==> config.mk <==
export PLATFORM = asap7
export DESIGN_NAME = sram_port_arbiter
export DESIGN_NICKNAME = d
export VERILOG_FILES = /design/src/rtl/enclave_pkg.sv /design/src/rtl/sram_arb_starve_ctr.sv /design/src/rtl/sram_port_arbiter.sv
export SDC_FILE = /design/constraint.sdc
export NUM_CORES = 1
export LEC_CHECK = 0
export ABC_AREA = 1
export BUFFER_PORTS_ARGS = -buffer_cell BUFx2_ASAP7_75t_R
export CORE_MARGIN = 2.5
export CORE_UTILIZATION = 29
export CORNER = TC
export DETAILED_ROUTE_END_ITERATION = 12
export PLACE_DENSITY = 0.58
export SYNTH_ARGS = -nofsm -noshare
export SYNTH_HDL_FRONTEND = slang
export SYNTH_HIERARCHICAL = 1
export SYNTH_MINIMUM_KEEP_SIZE = 0
export SYNTH_SLANG_ARGS = --single-unit
==> constraint.sdc <==
# times in ps, capacitances in fF
create_clock -name wb_clk_i -period 250 [get_ports wb_clk_i]
set_clock_uncertainty 5 [all_clocks]
set_input_delay 12.5 -clock wb_clk_i [delete_from_list [all_inputs] [get_ports wb_clk_i]]
set_output_delay 12.5 -clock wb_clk_i [all_outputs]
set_load 1 [all_outputs]
==> src/rtl/enclave_pkg.sv <==
// Shared types for the SRAM port arbiter: owner encoding, pipeline stage
// control structs and default address/data widths.
package enclave_pkg;

   localparam int ADDR_W_DEF = 8;
   localparam int DATA_W_DEF = 32;

   typedef enum logic {
      OWN_HOST = 1'b0,
      OWN_ENG  = 1'b1
   } owner_e;

   // Stage control fields; S1 address/data are parameter-width and live beside it.
   typedef struct packed {
      logic   valid;
      owner_e owner;
      logic   we;
   } s1_t;

   typedef struct packed {
      logic   valid;
      owner_e owner;
   } s2_t;

endpackage

==> src/rtl/sram_arb_starve_ctr.sv <==
// Saturating count of consecutive engine denials; raises force_eng once the
// engine has waited STARVE_MAX cycles so the next arbitration goes its way.
module sram_arb_starve_ctr #(
   parameter int STARVE_MAX = 4
) (
   input  logic clk,
   input  logic rst_n,
   input  logic eng_req,
   input  logic eng_gnt,
   output logic force_eng
);

   localparam logic [3:0] LIMIT = 4'(STARVE_MAX);

   logic [3:0] count;

   always_ff @(posedge clk or negedge rst_n) begin
      if (!rst_n) begin
         count <= '0;
      end else if (!eng_req || eng_gnt) begin
         count <= '0;
      end else if (count != LIMIT) begin
         count <= count + 4'd1;
      end
   end

   assign force_eng = eng_req & (count == LIMIT);

endmodule

==> src/rtl/sram_port_arbiter.sv <==
// Host/engine arbiter for a single-port 1-cycle SRAM with an in-order read
// return pipeline. Define ARB_STARVE_GUARD_EN to enable the engine starvation guard.
module sram_port_arbiter
   import enclave_pkg::*;
#(
   parameter int ADDR_W     = ADDR_W_DEF,
   parameter int DATA_W     = DATA_W_DEF,
   parameter int STARVE_MAX = 4
) (
   input  logic              wb_clk_i,
   input  logic              wb_rst_ni,
   input  logic              host_req_i,
   input  logic              host_we_i,
   input  logic [ADDR_W-1:0] host_addr_i,
   input  logic [DATA_W-1:0] host_wdata_i,
   output logic              host_gnt_o,
   output logic              host_rvalid_o,
   output logic [DATA_W-1:0] host_rdata_o,
   input  logic              eng_req_i,
   input  logic              eng_we_i,
   input  logic [ADDR_W-1:0] eng_addr_i,
   input  logic [DATA_W-1:0] eng_wdata_i,
   output logic              eng_gnt_o,
   output logic              eng_rvalid_o,
   output logic [DATA_W-1:0] eng_rdata_o,
   output logic              sram_csb_o,
   output logic              sram_web_o,
   output logic [ADDR_W-1:0] sram_addr_o,
   output logic [DATA_W-1:0] sram_din_o,
   input  logic [DATA_W-1:0] sram_dout_i,
   output logic              busy_o
);

   logic              force_eng;
   logic              host_gnt;
   logic              eng_gnt;
   logic              sel_we;
   logic [ADDR_W-1:0] sel_addr;
   logic [DATA_W-1:0] sel_wdata;

   s1_t               s1;
   logic [ADDR_W-1:0] s1_addr;
   logic [DATA_W-1:0] s1_wdata;
   s2_t               s2;

   logic              host_rvalid;
   logic [DATA_W-1:0] host_rdata;
   logic              eng_rvalid;
   logic [DATA_W-1:0] eng_rdata;

`ifdef ARB_STARVE_GUARD_EN
   sram_arb_starve_ctr #(
      .STARVE_MAX (STARVE_MAX)
   ) u_starve_ctr (
      .clk       (wb_clk_i),
      .rst_n     (wb_rst_ni),
      .eng_req   (eng_req_i),
      .eng_gnt   (eng_gnt),
      .force_eng (force_eng)
   );
`else
   logic [31:0] unused_starve_max;
   assign unused_starve_max = 32'(STARVE_MAX);
   assign force_eng         = 1'b0;
`endif

   // Grants are held low during reset so nothing is accepted while S1 is cleared.
   always_comb begin
      host_gnt  = wb_rst_ni & host_req_i & ~force_eng;
      eng_gnt   = wb_rst_ni & eng_req_i & (~host_req_i | force_eng);
      sel_we    = host_we_i;
      sel_addr  = host_addr_i;
      sel_wdata = host_wdata_i;
      if (eng_gnt) begin
         sel_we    = eng_we_i;
         sel_addr  = eng_addr_i;
         sel_wdata = eng_wdata_i;
      end
   end

   always_ff @(posedge wb_clk_i or negedge wb_rst_ni) begin
      if (!wb_rst_ni) begin
         s1          <= '0;
         s1_addr     <= '0;
         s1_wdata    <= '0;
         s2          <= '0;
         host_rvalid <= 1'b0;
         host_rdata  <= '0;
         eng_rvalid  <= 1'b0;
         eng_rdata   <= '0;
      end else begin
         s1.valid <= host_gnt | eng_gnt;
         s1.owner <= eng_gnt ? OWN_ENG : OWN_HOST;
         s1.we    <= sel_we;
         // Address/data only move on a grant so an idle SRAM sees no toggling.
         if (host_gnt || eng_gnt) begin
            s1_addr  <= sel_addr;
            s1_wdata <= sel_wdata;
         end
         s2.valid    <= s1.valid & ~s1.we;
         s2.owner    <= s1.owner;
         host_rvalid <= s2.valid & (s2.owner == OWN_HOST);
         eng_rvalid  <= s2.valid & (s2.owner == OWN_ENG);
         if (s2.valid && s2.owner == OWN_HOST) begin
            host_rdata <= sram_dout_i;
         end
         if (s2.valid && s2.owner == OWN_ENG) begin
            eng_rdata <= sram_dout_i;
         end
      end
   end

   assign host_gnt_o    = host_gnt;
   assign eng_gnt_o     = eng_gnt;
   assign host_rvalid_o = host_rvalid;
   assign host_rdata_o  = host_rdata;
   assign eng_rvalid_o  = eng_rvalid;
   assign eng_rdata_o   = eng_rdata;
   assign sram_csb_o    = ~s1.valid;
   assign sram_web_o    = ~(s1.valid & s1.we);
   assign sram_addr_o   = s1_addr;
   assign sram_din_o    = s1_wdata;
   assign busy_o        = s1.valid | s2.valid;

endmodule

=== After elaboration in Yosys (flattened, before gate mapping) ===
Index checks and enable logic that the tools add are counted.

* Register bits: 111

* Mux-type cells: 4
* Bitwise logic cells: 14
* Reductions and logical operators: 3

{| class="wikitable"
|+ Operator list
! cell !! number
|-
| 32-bit 2-to-1 mux || 1
|-
| 8-bit 2-to-1 mux || 1
|-
| 1-bit bitwise AND || 7
|-
| 1-bit inverter || 5
|-
| 1-bit logical AND || 2
|-
| 1-bit 2-to-1 mux || 2
|-
| 1-bit OR || 2
|-
| 1-bit logical OR || 1
|}

=== Logic depth before layout (Yosys ltp) ===
Gate-level depths: netlist of the first run.

* Depth in word-level cells: 3
* Depth in mapped cells: 6

=== Worst setup path after synthesis of the first run ===
No wires, ideal clock.

* Path type: register -> register
* From: register s2[0] (netlist bit)
* To: register host_rdata[14], in the netlist host_rdata_o[14]
* Library setup time: 23.5 ps
* Arrival time: 169.2 ps
* Required time: 221.5 ps
* Setup slack: 52.2 ps
* Cell stages (with the launch flop): 7
* Buffers on the path: 2
* Period minus slack after synthesis: 197.8 ps
* Cells stage by stage: DFFASRHQNx1 -> INVx2 -> OR2x6 -> BUFx12f -> BUFx12f -> NOR2x1 -> AOI21x1

* Longest elaborated chain between the ends: 2

{| class="wikitable"
|+ RTL lines
! item !! line !! source
|-
| start: declaration || sram_port_arbiter.sv:44 || <nowiki>s2_t s2;</nowiki>
|-
| 1-bit inverter || sram_port_arbiter.sv:104 || <nowiki>if (s2.valid && s2.owner == OWN_HOST) begin</nowiki>
|-
| 1-bit logical AND || sram_port_arbiter.sv:104 ||
|-
| end signal: assignment || sram_port_arbiter.sv:105 || <nowiki>host_rdata <= sram_dout_i;</nowiki>
|-
| end: declaration || sram_port_arbiter.sv:47 || <nowiki>logic [DATA_W-1:0] host_rdata;</nowiki>
|}

Every way passes these cells.
A chain may end at the register's enable or synchronous reset.

=== Worst setup path in the final report of the first run ===
* From: register s2[1] (netlist bit)
* To: register host_rdata[11], in the netlist host_rdata_o[11]

* Longest elaborated chain between the ends: 1

{| class="wikitable"
|+ RTL lines
! item !! line
|-
| 1-bit logical AND || sram_port_arbiter.sv:104
|}

Every way passes these cells.

==> impl_metrics.ini, run 1 <==
[global_route]
grt_pass1_wl_um = 3572
first_global_vias = 6367
grtUsageTotal_pct = 5.872
grt_overflow_total = 0
grt_max_degree = 103

[route]
wl_um = 2464
drcViolationCount = 0
viasPerCell = 5.187
routedWlPerCell_um = 1.736
drt_iter0_drc = 120
dr.pass1.iters = 4
postRouteAntennaNets = 0
num_vias = 7361

[die]
ios = 229
die_w_um = 21.90
num_rows = 61
core_area_um2 = 277.5
die-height_um = 21.90
die-area_um2 = 479.7
start_util_pct = 29.86

[timing]
rsz0062_at_grt = false
fin_crit_ps = 239.0
setup_viol = 0
drv_slew = 0
hold_violations = 0
fmax_ghz = 4.184
relSlewSlack_pct = 25.60
period_share_pct = 95.61
tightest_slew_ps = 238.1
tns_ps = 0

[critical_path]
reg2reg_depth = 6
crit_start = s2[1]$_DFF_PN0_
cp.arrival_ps = 288
crit_top_cell = BUFx2
worstPathMaxFanout = 16
end_kind = register
slowest_delay_ps = 77
crit_path_top_delay_cell = DFFASRHQNx1
crit_path_start_kind = register
crit_chain = OR2x6, BUFx6f, NOR2x1, BUFx2, AOI21x1, BUFx2
crit_required_ps = 299
critPathKind = reg -> reg
worstReg2RegStart = s2[1]$_DFF_PN0_

[cts]
cts_root_buffer = BUFx4
cts.htree.levels = 3
cts_buffers = 9
clk_pin_slew_ps = 34
clock_latency_ps = 68
clock_path_buffers = 2
cts_tree = done
clock-sinks = 111

[pwr]
p_per_area_mw_per_mm2 = 10730
ir_drop_mv = 2.470
leakagePower_uw = 0.09676

[hold_path]
min_path_cells = 7
hold_class = in -> reg
hold_start = host_wdata_i[31]

[cells_and_area]
n_fill_cell = 1396
layout.nets = 1410
num_antenna_cells = 0
finalInstanceArea_um2 = 134.6
area_growth_pct = 62.49
layout-drive-gt1-share_pct = 50.12

[synthesis]
ys_warn_count = 32
netlist_instances = 590
synth.ff_latch_count = 111
ys_seq_area_share_pct = 50.79
synth_area_um2 = 82.84
synth.avg_cell_area_um2 = 0.1404
synthDistinctLibCells = 18

[place]
place_area_um2 = 105.4
post-dp-hpwl_um = 1771
io_buffer_count = 228
gp_congestion = 0.5190

[status]
status = finished, final reports clean

[flow_run]
drv_cap = 0
[cell usage after synthesis]
library cell,count,area share [%]
DFFASRHQNx1,111,51
OAI21x1,2,0.28
BUFx2,1,0.088
NAND2x1,63,6.7
OR2x6,1,0.21
BUFx6f,15,2.6
INVx1,152,8.0
TIEHIx1,1,0.053
BUFx12f,6,1.9
NOR2x1,104,11
AO21x1,32,3.4
NAND2x2,21,3.7
AOI21x1,72,10
BUFx4f,1,0.14
OR2x2,1,0.11
NOR2x2,3,0.53
INVx2,1,0.070
BUFx3,3,0.32
[report_power, final]
part | total, µW | switching (µW) | internal, µW
logic | 535 | 250 | 286
clock network | 303 | 192 | 110
registers | 606 | 58.1 | 548
total | 1440 | 500 | 944
[sequential cells by signal (all words and copies together), names as in the netlist]
| register | flops |
|---|---|
| eng_rvalid_o | 1 |
| eng_rdata_o | 32 |
| s2 | 2 |
| sram_addr_o | 8 |
| sram_din_o | 32 |
| host_rdata_o | 32 |
| s1 | 3 |
| host_rvalid_o | 1 |
[per-layer routing]
layer  vias to the layer above  track usage [%]  wire (µm)
M2                        3810            12.25        912
M1                        2992                -          -
M4                          94            6.003        457
M7                           -                0          0
M3                         465            9.320        984
M6                           0                0          0
M5                           0            1.875        109
[worst max-delay path: cells and delay by family, from the launching register on]
family | cells | cell delay, ps
AOI/OAI and AO/OA | 1 | 11
buffers and inverters | 3 | 70
DFF | 1 | 77
and+or+nand+nor | 2 | 54
[per-stage QoR]
stage	cells	hold slack (ps)	power (µW)	setup WS [ps]	util, %
CTS	1267	-46.28	1414	8.861	44.49
global placement	1037	9.592	1042	34.46	37.97
detailed placement	1037	9.622	1044	31.26	37.97
floorplan	700	-13.66	860.7	52.22	-
global route	1419	-0.3034	1509	0.2738	48.51
finish	1419	0.6035	1444	10.98	48.51
[cell usage in the layout (no fill, tap or decap)]
cell type	synthesis	routed
DFFASRHQNx1	111	111
BUFx6f	15	8
BUFx10	0	1
OR2x6	1	1
BUFx8	0	1
BUFx3	3	7
OAI21x1	2	2
NAND2x1	63	63
BUFx2	1	591
TIEHIx1	1	111
INVx2	1	1
BUFx4	0	9
INVx4	0	2
CKINVDCx5p33	0	1
CKINVDCx6p67	0	2
INVx1	152	152
NOR2x2	3	3
AO21x1	32	32
NAND2x2	21	21
AOI21x1	72	72
NOR2x1	104	104
OR2x2	1	1
BUFx12f	6	1
[worst paths after layout]
kind	endpoint	slack (ps)
max in group asynchronous	sram_din_o[7]$_DFFE_PN0P_	99
worst max register to register	host_rdata_o[11]$_DFFE_PN0P_	11
min in group asynchronous	sram_din_o[13]$_DFFE_PN0P_	13
worst max-delay path	host_rdata_o[11]$_DFFE_PN0P_	11
worst min-delay path	sram_din_o[31]$_DFFE_PN0P_	0.6
worst min register to register	s2[0]$_DFF_PN0_	41
[repair_timing]
action	CTS	global route
resized for setup	0	1
setup buffers	0	2
setup endpoints to repair	0	7
hold buffers	214	150
hold endpoints to repair	115	62
[logic make-up (layout without fill, tap and decap cells)]
| group | count (synthesis) | count (layout) | synth area share (%) |
|---|---|---|---|
| AND/OR/NAND/NOR | 193 | 193 | 22.18 |
| buffers and inverters | 179 | 776 | 13.18 |
| flip-flops | 111 | 111 | 50.79 |
| AO/OA/AOI/OAI | 106 | 106 | 13.80 |
| other | 1 | 111 | 0.05280 |
[cell type report]
type                    instances  area (µm²)  area share [%]
clock inverters                 5       1.196          0.8881
multi-input cells             299       29.80           22.14
repair buffers                607       45.13           33.52
clock buffers                  11       1.298          0.9639
flip-flops and latches        111       42.08           31.26
inverters                     153       6.707           4.982
well taps                     122       3.558           2.643
tie cells                     111       4.855           3.607
No activity file was read; power rests on OpenSTA's default activity.
==> run 2, diff against run 1 <==
--- a/config.mk
+++ b/config.mk
@@ -10,6 +10,7 @@
 export CORE_MARGIN = 2.5
 export CORE_UTILIZATION = 29
 export CORNER = TC
+export CTS_BUF_LIST = BUFx16f_ASAP7_75t_R
 export DETAILED_ROUTE_END_ITERATION = 12
 export PLACE_DENSITY = 0.58
 export SYNTH_ARGS = -nofsm -noshare
==> impl_metrics.ini, run 2 (synthesis results as in run 1) <==
[place]
post-dp-hpwl_um = 1771
gp_congestion = 0.5190
dp_cells = 1037
io_buffer_count = 228

[pwr]
leakagePower_uw = 0.08507
ir_drop_mv = 4.913
p_per_area_mw_per_mm2 = 12720

[critical_path]
r2r-end = eng_rdata_o[11]$_DFFE_PN0P_
crit_required_ps = 233
worst-r2r-setup-slack_ps = 27
worstPathMaxFanout = 41
slowest_delay_ps = 40
critPathKind = in -> out
crit_path_start_kind = primary input
crit_family = buffers and inverters
end_kind = output port
crit_chain = BUFx2, BUFx2, BUFx3, NAND2x2, NOR2x2, BUFx6f, BUFx2
crit_path_top_delay_cell = BUFx2
cp.arrival_ps = 206
worstReg2RegStart = s2[1]$_DFF_PN0_
reg2reg_depth = 4
crit_top_cell = BUFx2
worst-path-buf-inv = 5

[route]
dr.pass1.iters = 4
route.m3.wl_um = 864
m4_length_um = 454
drt_iter0_drc = 122
wl_m2_um = 868
postRouteAntennaNets = 0
drcViolationCount = 0
num_vias = 6481
viasPerCell = 5.185
wl_um = 2303
routedWlPerCell_um = 1.842

[timing]
drv_slew = 0
hold_ws_ps = 4.249
relSlewSlack_pct = 38.13
tns_ps = 0
period_share_pct = 89.29
fmax_ghz = 4.480
tightest_slew_ps = 198.0
fin_crit_ps = 223.2
rsz0062_at_grt = false
hold_violations = 0
setup_viol = 0

[cts]
cts.htree.levels = 3
cts_buffers = 9
clock_path_buffers = 2
cts_root_buffer = BUFx16f
clk_pin_slew_ps = 14
clock_latency_ps = 50
clock-sinks = 111
cts_tree = done

[status]
status = finished, final reports clean

[global_route]
first_global_vias = 6238
grt_overflow_total = 0
grt_pass1_wl_um = 3526
grt_max_degree = 103
grtUsageTotal_pct = 5.808

[hold_path]
hold_class = in -> reg
min_path_cells = 4
hold_start = eng_req_i
worstHoldEndpoint = s1[1]$_DFF_PN0_

[die]
die-height_um = 21.90
die_w_um = 21.90
ios = 229
die-area_um2 = 479.7
num_rows = 61
start_util_pct = 29.86
core_area_um2 = 277.5

[cells_and_area]
final_common_cell = BUFx2
layout-drive-gt1-share_pct = 42.64
area_growth_pct = 49.58
fin_cells = 1250
final_core_util_pct = 44.66
n_fill_cell = 1435
final_cell_mix = BUFx2 (424), INVx1 (152), DFFASRHQNx1 (111), TIEHIx1 (111), NOR2x1 (104)
layout.nets = 1241
num_antenna_cells = 0

[flow_run]
drv_cap = 0
run 2: cell types whose count changed in the layout (fill, tap and decap cells not counted), sizes merged:
cell | before | now
BUF | 618 | 447
INV | 155 | 157
run 2: layer usage:
layer  vias to the layer above  share of wire [%]  global-route usage, %
M1                        2654                  -                      -
M2                        3327                 38                  12.14
M3                         407                 38                  9.166
M4                          93                 20                  5.794
M5                           0                5.0                  2.049
M6                           0                  0                      0
M7                           -                  0                      0
run 2: area by class of cell:
class / count / area, µm² / area share (%)
Sequential cell: 111 / 42.08 / 33.96
Timing Repair Buffer: 438 / 32.72 / 26.40
Multi-Input combinational cell: 299 / 29.80 / 24.05
Inverter: 153 / 6.707 / 5.412
Tie cell: 111 / 4.855 / 3.918
Tap cell: 122 / 3.558 / 2.871
Clock buffer: 9 / 2.887 / 2.330
Clock inverter: 7 / 1.312 / 1.059
run 2: worst min-delay path, cell delays in order:
cell     delay (ps)
BUFx2            18
NAND2x2          10
NOR2x2           12
BUFx2            20
run 2: power breakdown:
group	internal, µW	switching (µW)	total [µW]
Sequential	553	58.0	611
Clock	264	223	487
Combinational	244	233	477
run 2: how the worst max path moves through the flow:
stage	startpoint	endpoint	slack, ps	cells past startpoint
after global placement	s2[0]$_DFF_PN0_	host_rdata_o[12]$_DFFE_PN0P_	34	5
after floorplan	s2[0]$_DFF_PN0_	host_rdata_o[14]$_DFFE_PN0P_	52	6
after global routing	s2[1]$_DFF_PN0_	eng_rdata_o[5]$_DFFE_PN0P_	23	4
after detailed placement	s2[0]$_DFF_PN0_	host_rdata_o[2]$_DFFE_PN0P_	31	5
final	wb_rst_ni	eng_gnt_o	27	7
after CTS	wb_rst_ni	eng_gnt_o	33	7
run 2: what timing repair did:
item,4_1_cts,5_1_grt
hold endpoints to repair,115,0
hold buffers,197,0
gates resized for setup,0,0
endpoints found under the setup margin,0,0
setup buffers,0,0
run 2: stage by stage:
step | setup WS (ps) | instance area (µm²) | total power (µW)
floorplan | 52.22 | 87.66 | 860.7
global placement | 34.46 | 105.4 | 1042
detailed placement | 31.26 | 105.4 | 1044
CTS | 33.43 | 123.9 | 1596
global route | 22.65 | 123.9 | 1639
finish | 26.78 | 123.9 | 1576
==> run 3, diff against run 2 <==
--- a/config.mk
+++ b/config.mk
@@ -13,6 +13,7 @@
 export CTS_BUF_LIST = BUFx16f_ASAP7_75t_R
 export DETAILED_ROUTE_END_ITERATION = 12
 export PLACE_DENSITY = 0.58
+export SETUP_SLACK_MARGIN = 50.0
 export SYNTH_ARGS = -nofsm -noshare
 export SYNTH_HDL_FRONTEND = slang
 export SYNTH_HIERARCHICAL = 1
==> impl_metrics.ini, run 3 (synthesis results as in run 1) <==
[status]
status = finished, final reports clean

[global_route]
grt_overflow_total = 0
grt_max_degree = 103
first_global_vias = 6310
grtUsageTotal_pct = 5.922
grt_pass1_wl_um = 3587

[cts]
cts_buffers = 9
cts.htree.levels = 3
cts_tree = done
clock_path_buffers = 2
clk_pin_slew_ps = 16
clock-sinks = 111
clock_latency_ps = 50
cts_root_buffer = BUFx16f

[critical_path]
critPathKind = reg -> reg
worst-r2r-setup-slack_ps = 46
crit_required_ps = 274
crit_chain = BUFx3, INVx2, OR2x6, BUFx6f, NOR2x1, AOI21x1
worstPathMaxFanout = 11
crit_path_top_delay_cell = DFFASRHQNx1
crit_path_start_kind = register
r2r-end = host_rdata_o[0]$_DFFE_PN0P_
worst-path-buf-inv = 3
worstReg2RegStart = s2[0]$_DFF_PN0_
reg2reg_depth = 6
cp.arrival_ps = 228
slowest_delay_ps = 60
end_kind = register
crit_family = flip-flops
crit_start = s2[0]$_DFF_PN0_

[cells_and_area]
num_antenna_cells = 0
layout-drive-gt1-share_pct = 43.20
final_common_cell = BUFx2
area_growth_pct = 52.11
final_cell_mix = BUFx2 (424), INVx1 (152), DFFASRHQNx1 (111), TIEHIx1 (111), NOR2x1 (104)
fin_cells = 1261
layout.nets = 1252

[pwr]
ir_drop_mv = 4.924
p_per_area_mw_per_mm2 = 12560
leakagePower_uw = 0.09046

[place]
post-dp-hpwl_um = 1771
gp_congestion = 0.5190
io_buffer_count = 228
dp_cells = 1037

[route]
m4_length_um = 465
postRouteAntennaNets = 0
num_vias = 6663
wl_um = 2408
dr.pass1.iters = 4
route.m3.wl_um = 927
wl_m2_um = 900
viasPerCell = 5.284
drcViolationCount = 0
routedWlPerCell_um = 1.910
drt_iter0_drc = 135

[die]
core_area_um2 = 277.5
num_rows = 61
die_w_um = 21.90
die-area_um2 = 479.7
start_util_pct = 29.86
ios = 229
die-height_um = 21.90

[timing]
tns_ps = 0
fmax_ghz = 4.899
fin_crit_ps = 204.1
drv_slew = 0
period_share_pct = 81.66
setup_viol = 0
rsz0062_at_grt = true
hold_violations = 0
tightest_slew_ps = 202.7
relSlewSlack_pct = 36.64

[hold_path]
hold_class = in -> reg
min_path_cells = 6
worstHoldEndpoint = sram_addr_o[3]$_DFFE_PN0P_
hold_start = host_addr_i[3]

[flow_run]
drv_cap = 0
[run 3: cell types whose count changed in the layout (fill, tap and decap cells not counted), sizes merged]
| cell | change |
|---|---|
| BUF | +11 |
[run 3: layout make-up]
cell class	count	area (µm²)
Timing Repair Buffer	449	34.82
Clock buffer	9	2.887
Fill cell	1428	151.5
Tie cell	111	4.855
Inverter	153	6.707
Clock inverter	7	1.312
Sequential cell	111	42.08
Tap cell	122	3.558
Multi-Input combinational cell	299	29.80
[run 3: worst reg2reg max path, stage delays in order, from the launching register on]
cell and delay [ps]:
DFFASRHQNx1 60, BUFx3 24, INVx2 7, OR2x6 27
BUFx6f 30, NOR2x1 17, AOI21x1 13
[run 3: worst max-delay path by stage]
| stage | cells after the start | slack [ps] | to |
|---|---|---|---|
| 2_1_floorplan | 6 | 52 | host_rdata_o[14]$_DFFE_PN0P_ |
| 6_report | 6 | 46 | host_rdata_o[0]$_DFFE_PN0P_ |
| 3_3_place_gp | 5 | 34 | host_rdata_o[12]$_DFFE_PN0P_ |
| 4_1_cts | 4 | 47 | host_rdata_o[30]$_DFFE_PN0P_ |
| 5_1_grt | 6 | 39 | host_rdata_o[7]$_DFFE_PN0P_ |
| 3_5_place_dp | 5 | 31 | host_rdata_o[2]$_DFFE_PN0P_ |
[run 3: where the power goes]
part | leakage (µW) | switching (µW) | internal (µW)
Sequential | 0.0192 | 58.2 | 553
Combinational | 0.0658 | 236 | 249
Clock | 0.00541 | 224 | 264
[run 3: routing by layer]
layer	part of all wire [%]	global-route usage (%)	vias to the layer above
M1	-	-	2676
M2	37	12.28	3467
M3	38	9.523	427
M4	19	5.826	93
M5	4.7	2.049	0
M6	0	0	0
M7	0	0	-
[run 3: metrics by stage]
stage / cell area, µm² / util [%] / worst slack (ps) / total power [µW] / hold slack, ps
floorplan: 87.66 / - / 52.22 / 860.7 / -13.66
global placement: 105.4 / 37.97 / 34.46 / 1042 / 9.592
detailed placement: 105.4 / 37.97 / 31.26 / 1044 / 9.622
CTS: 124.5 / 44.88 / 47.34 / 1598 / 2.613
global route: 126.0 / 45.41 / 39.03 / 1646 / 4.157
finish: 126.0 / 45.41 / 45.86 / 1583 / 3.560
[run 3: what timing repair did]
action,in CTS,in global routing
setup endpoints to repair,53,61
setup buffers,3,3
gates resized for setup,4,13
hold buffers,197,0
cloned,1,4
endpoints found under the hold margin,115,0
pin swaps,1,3
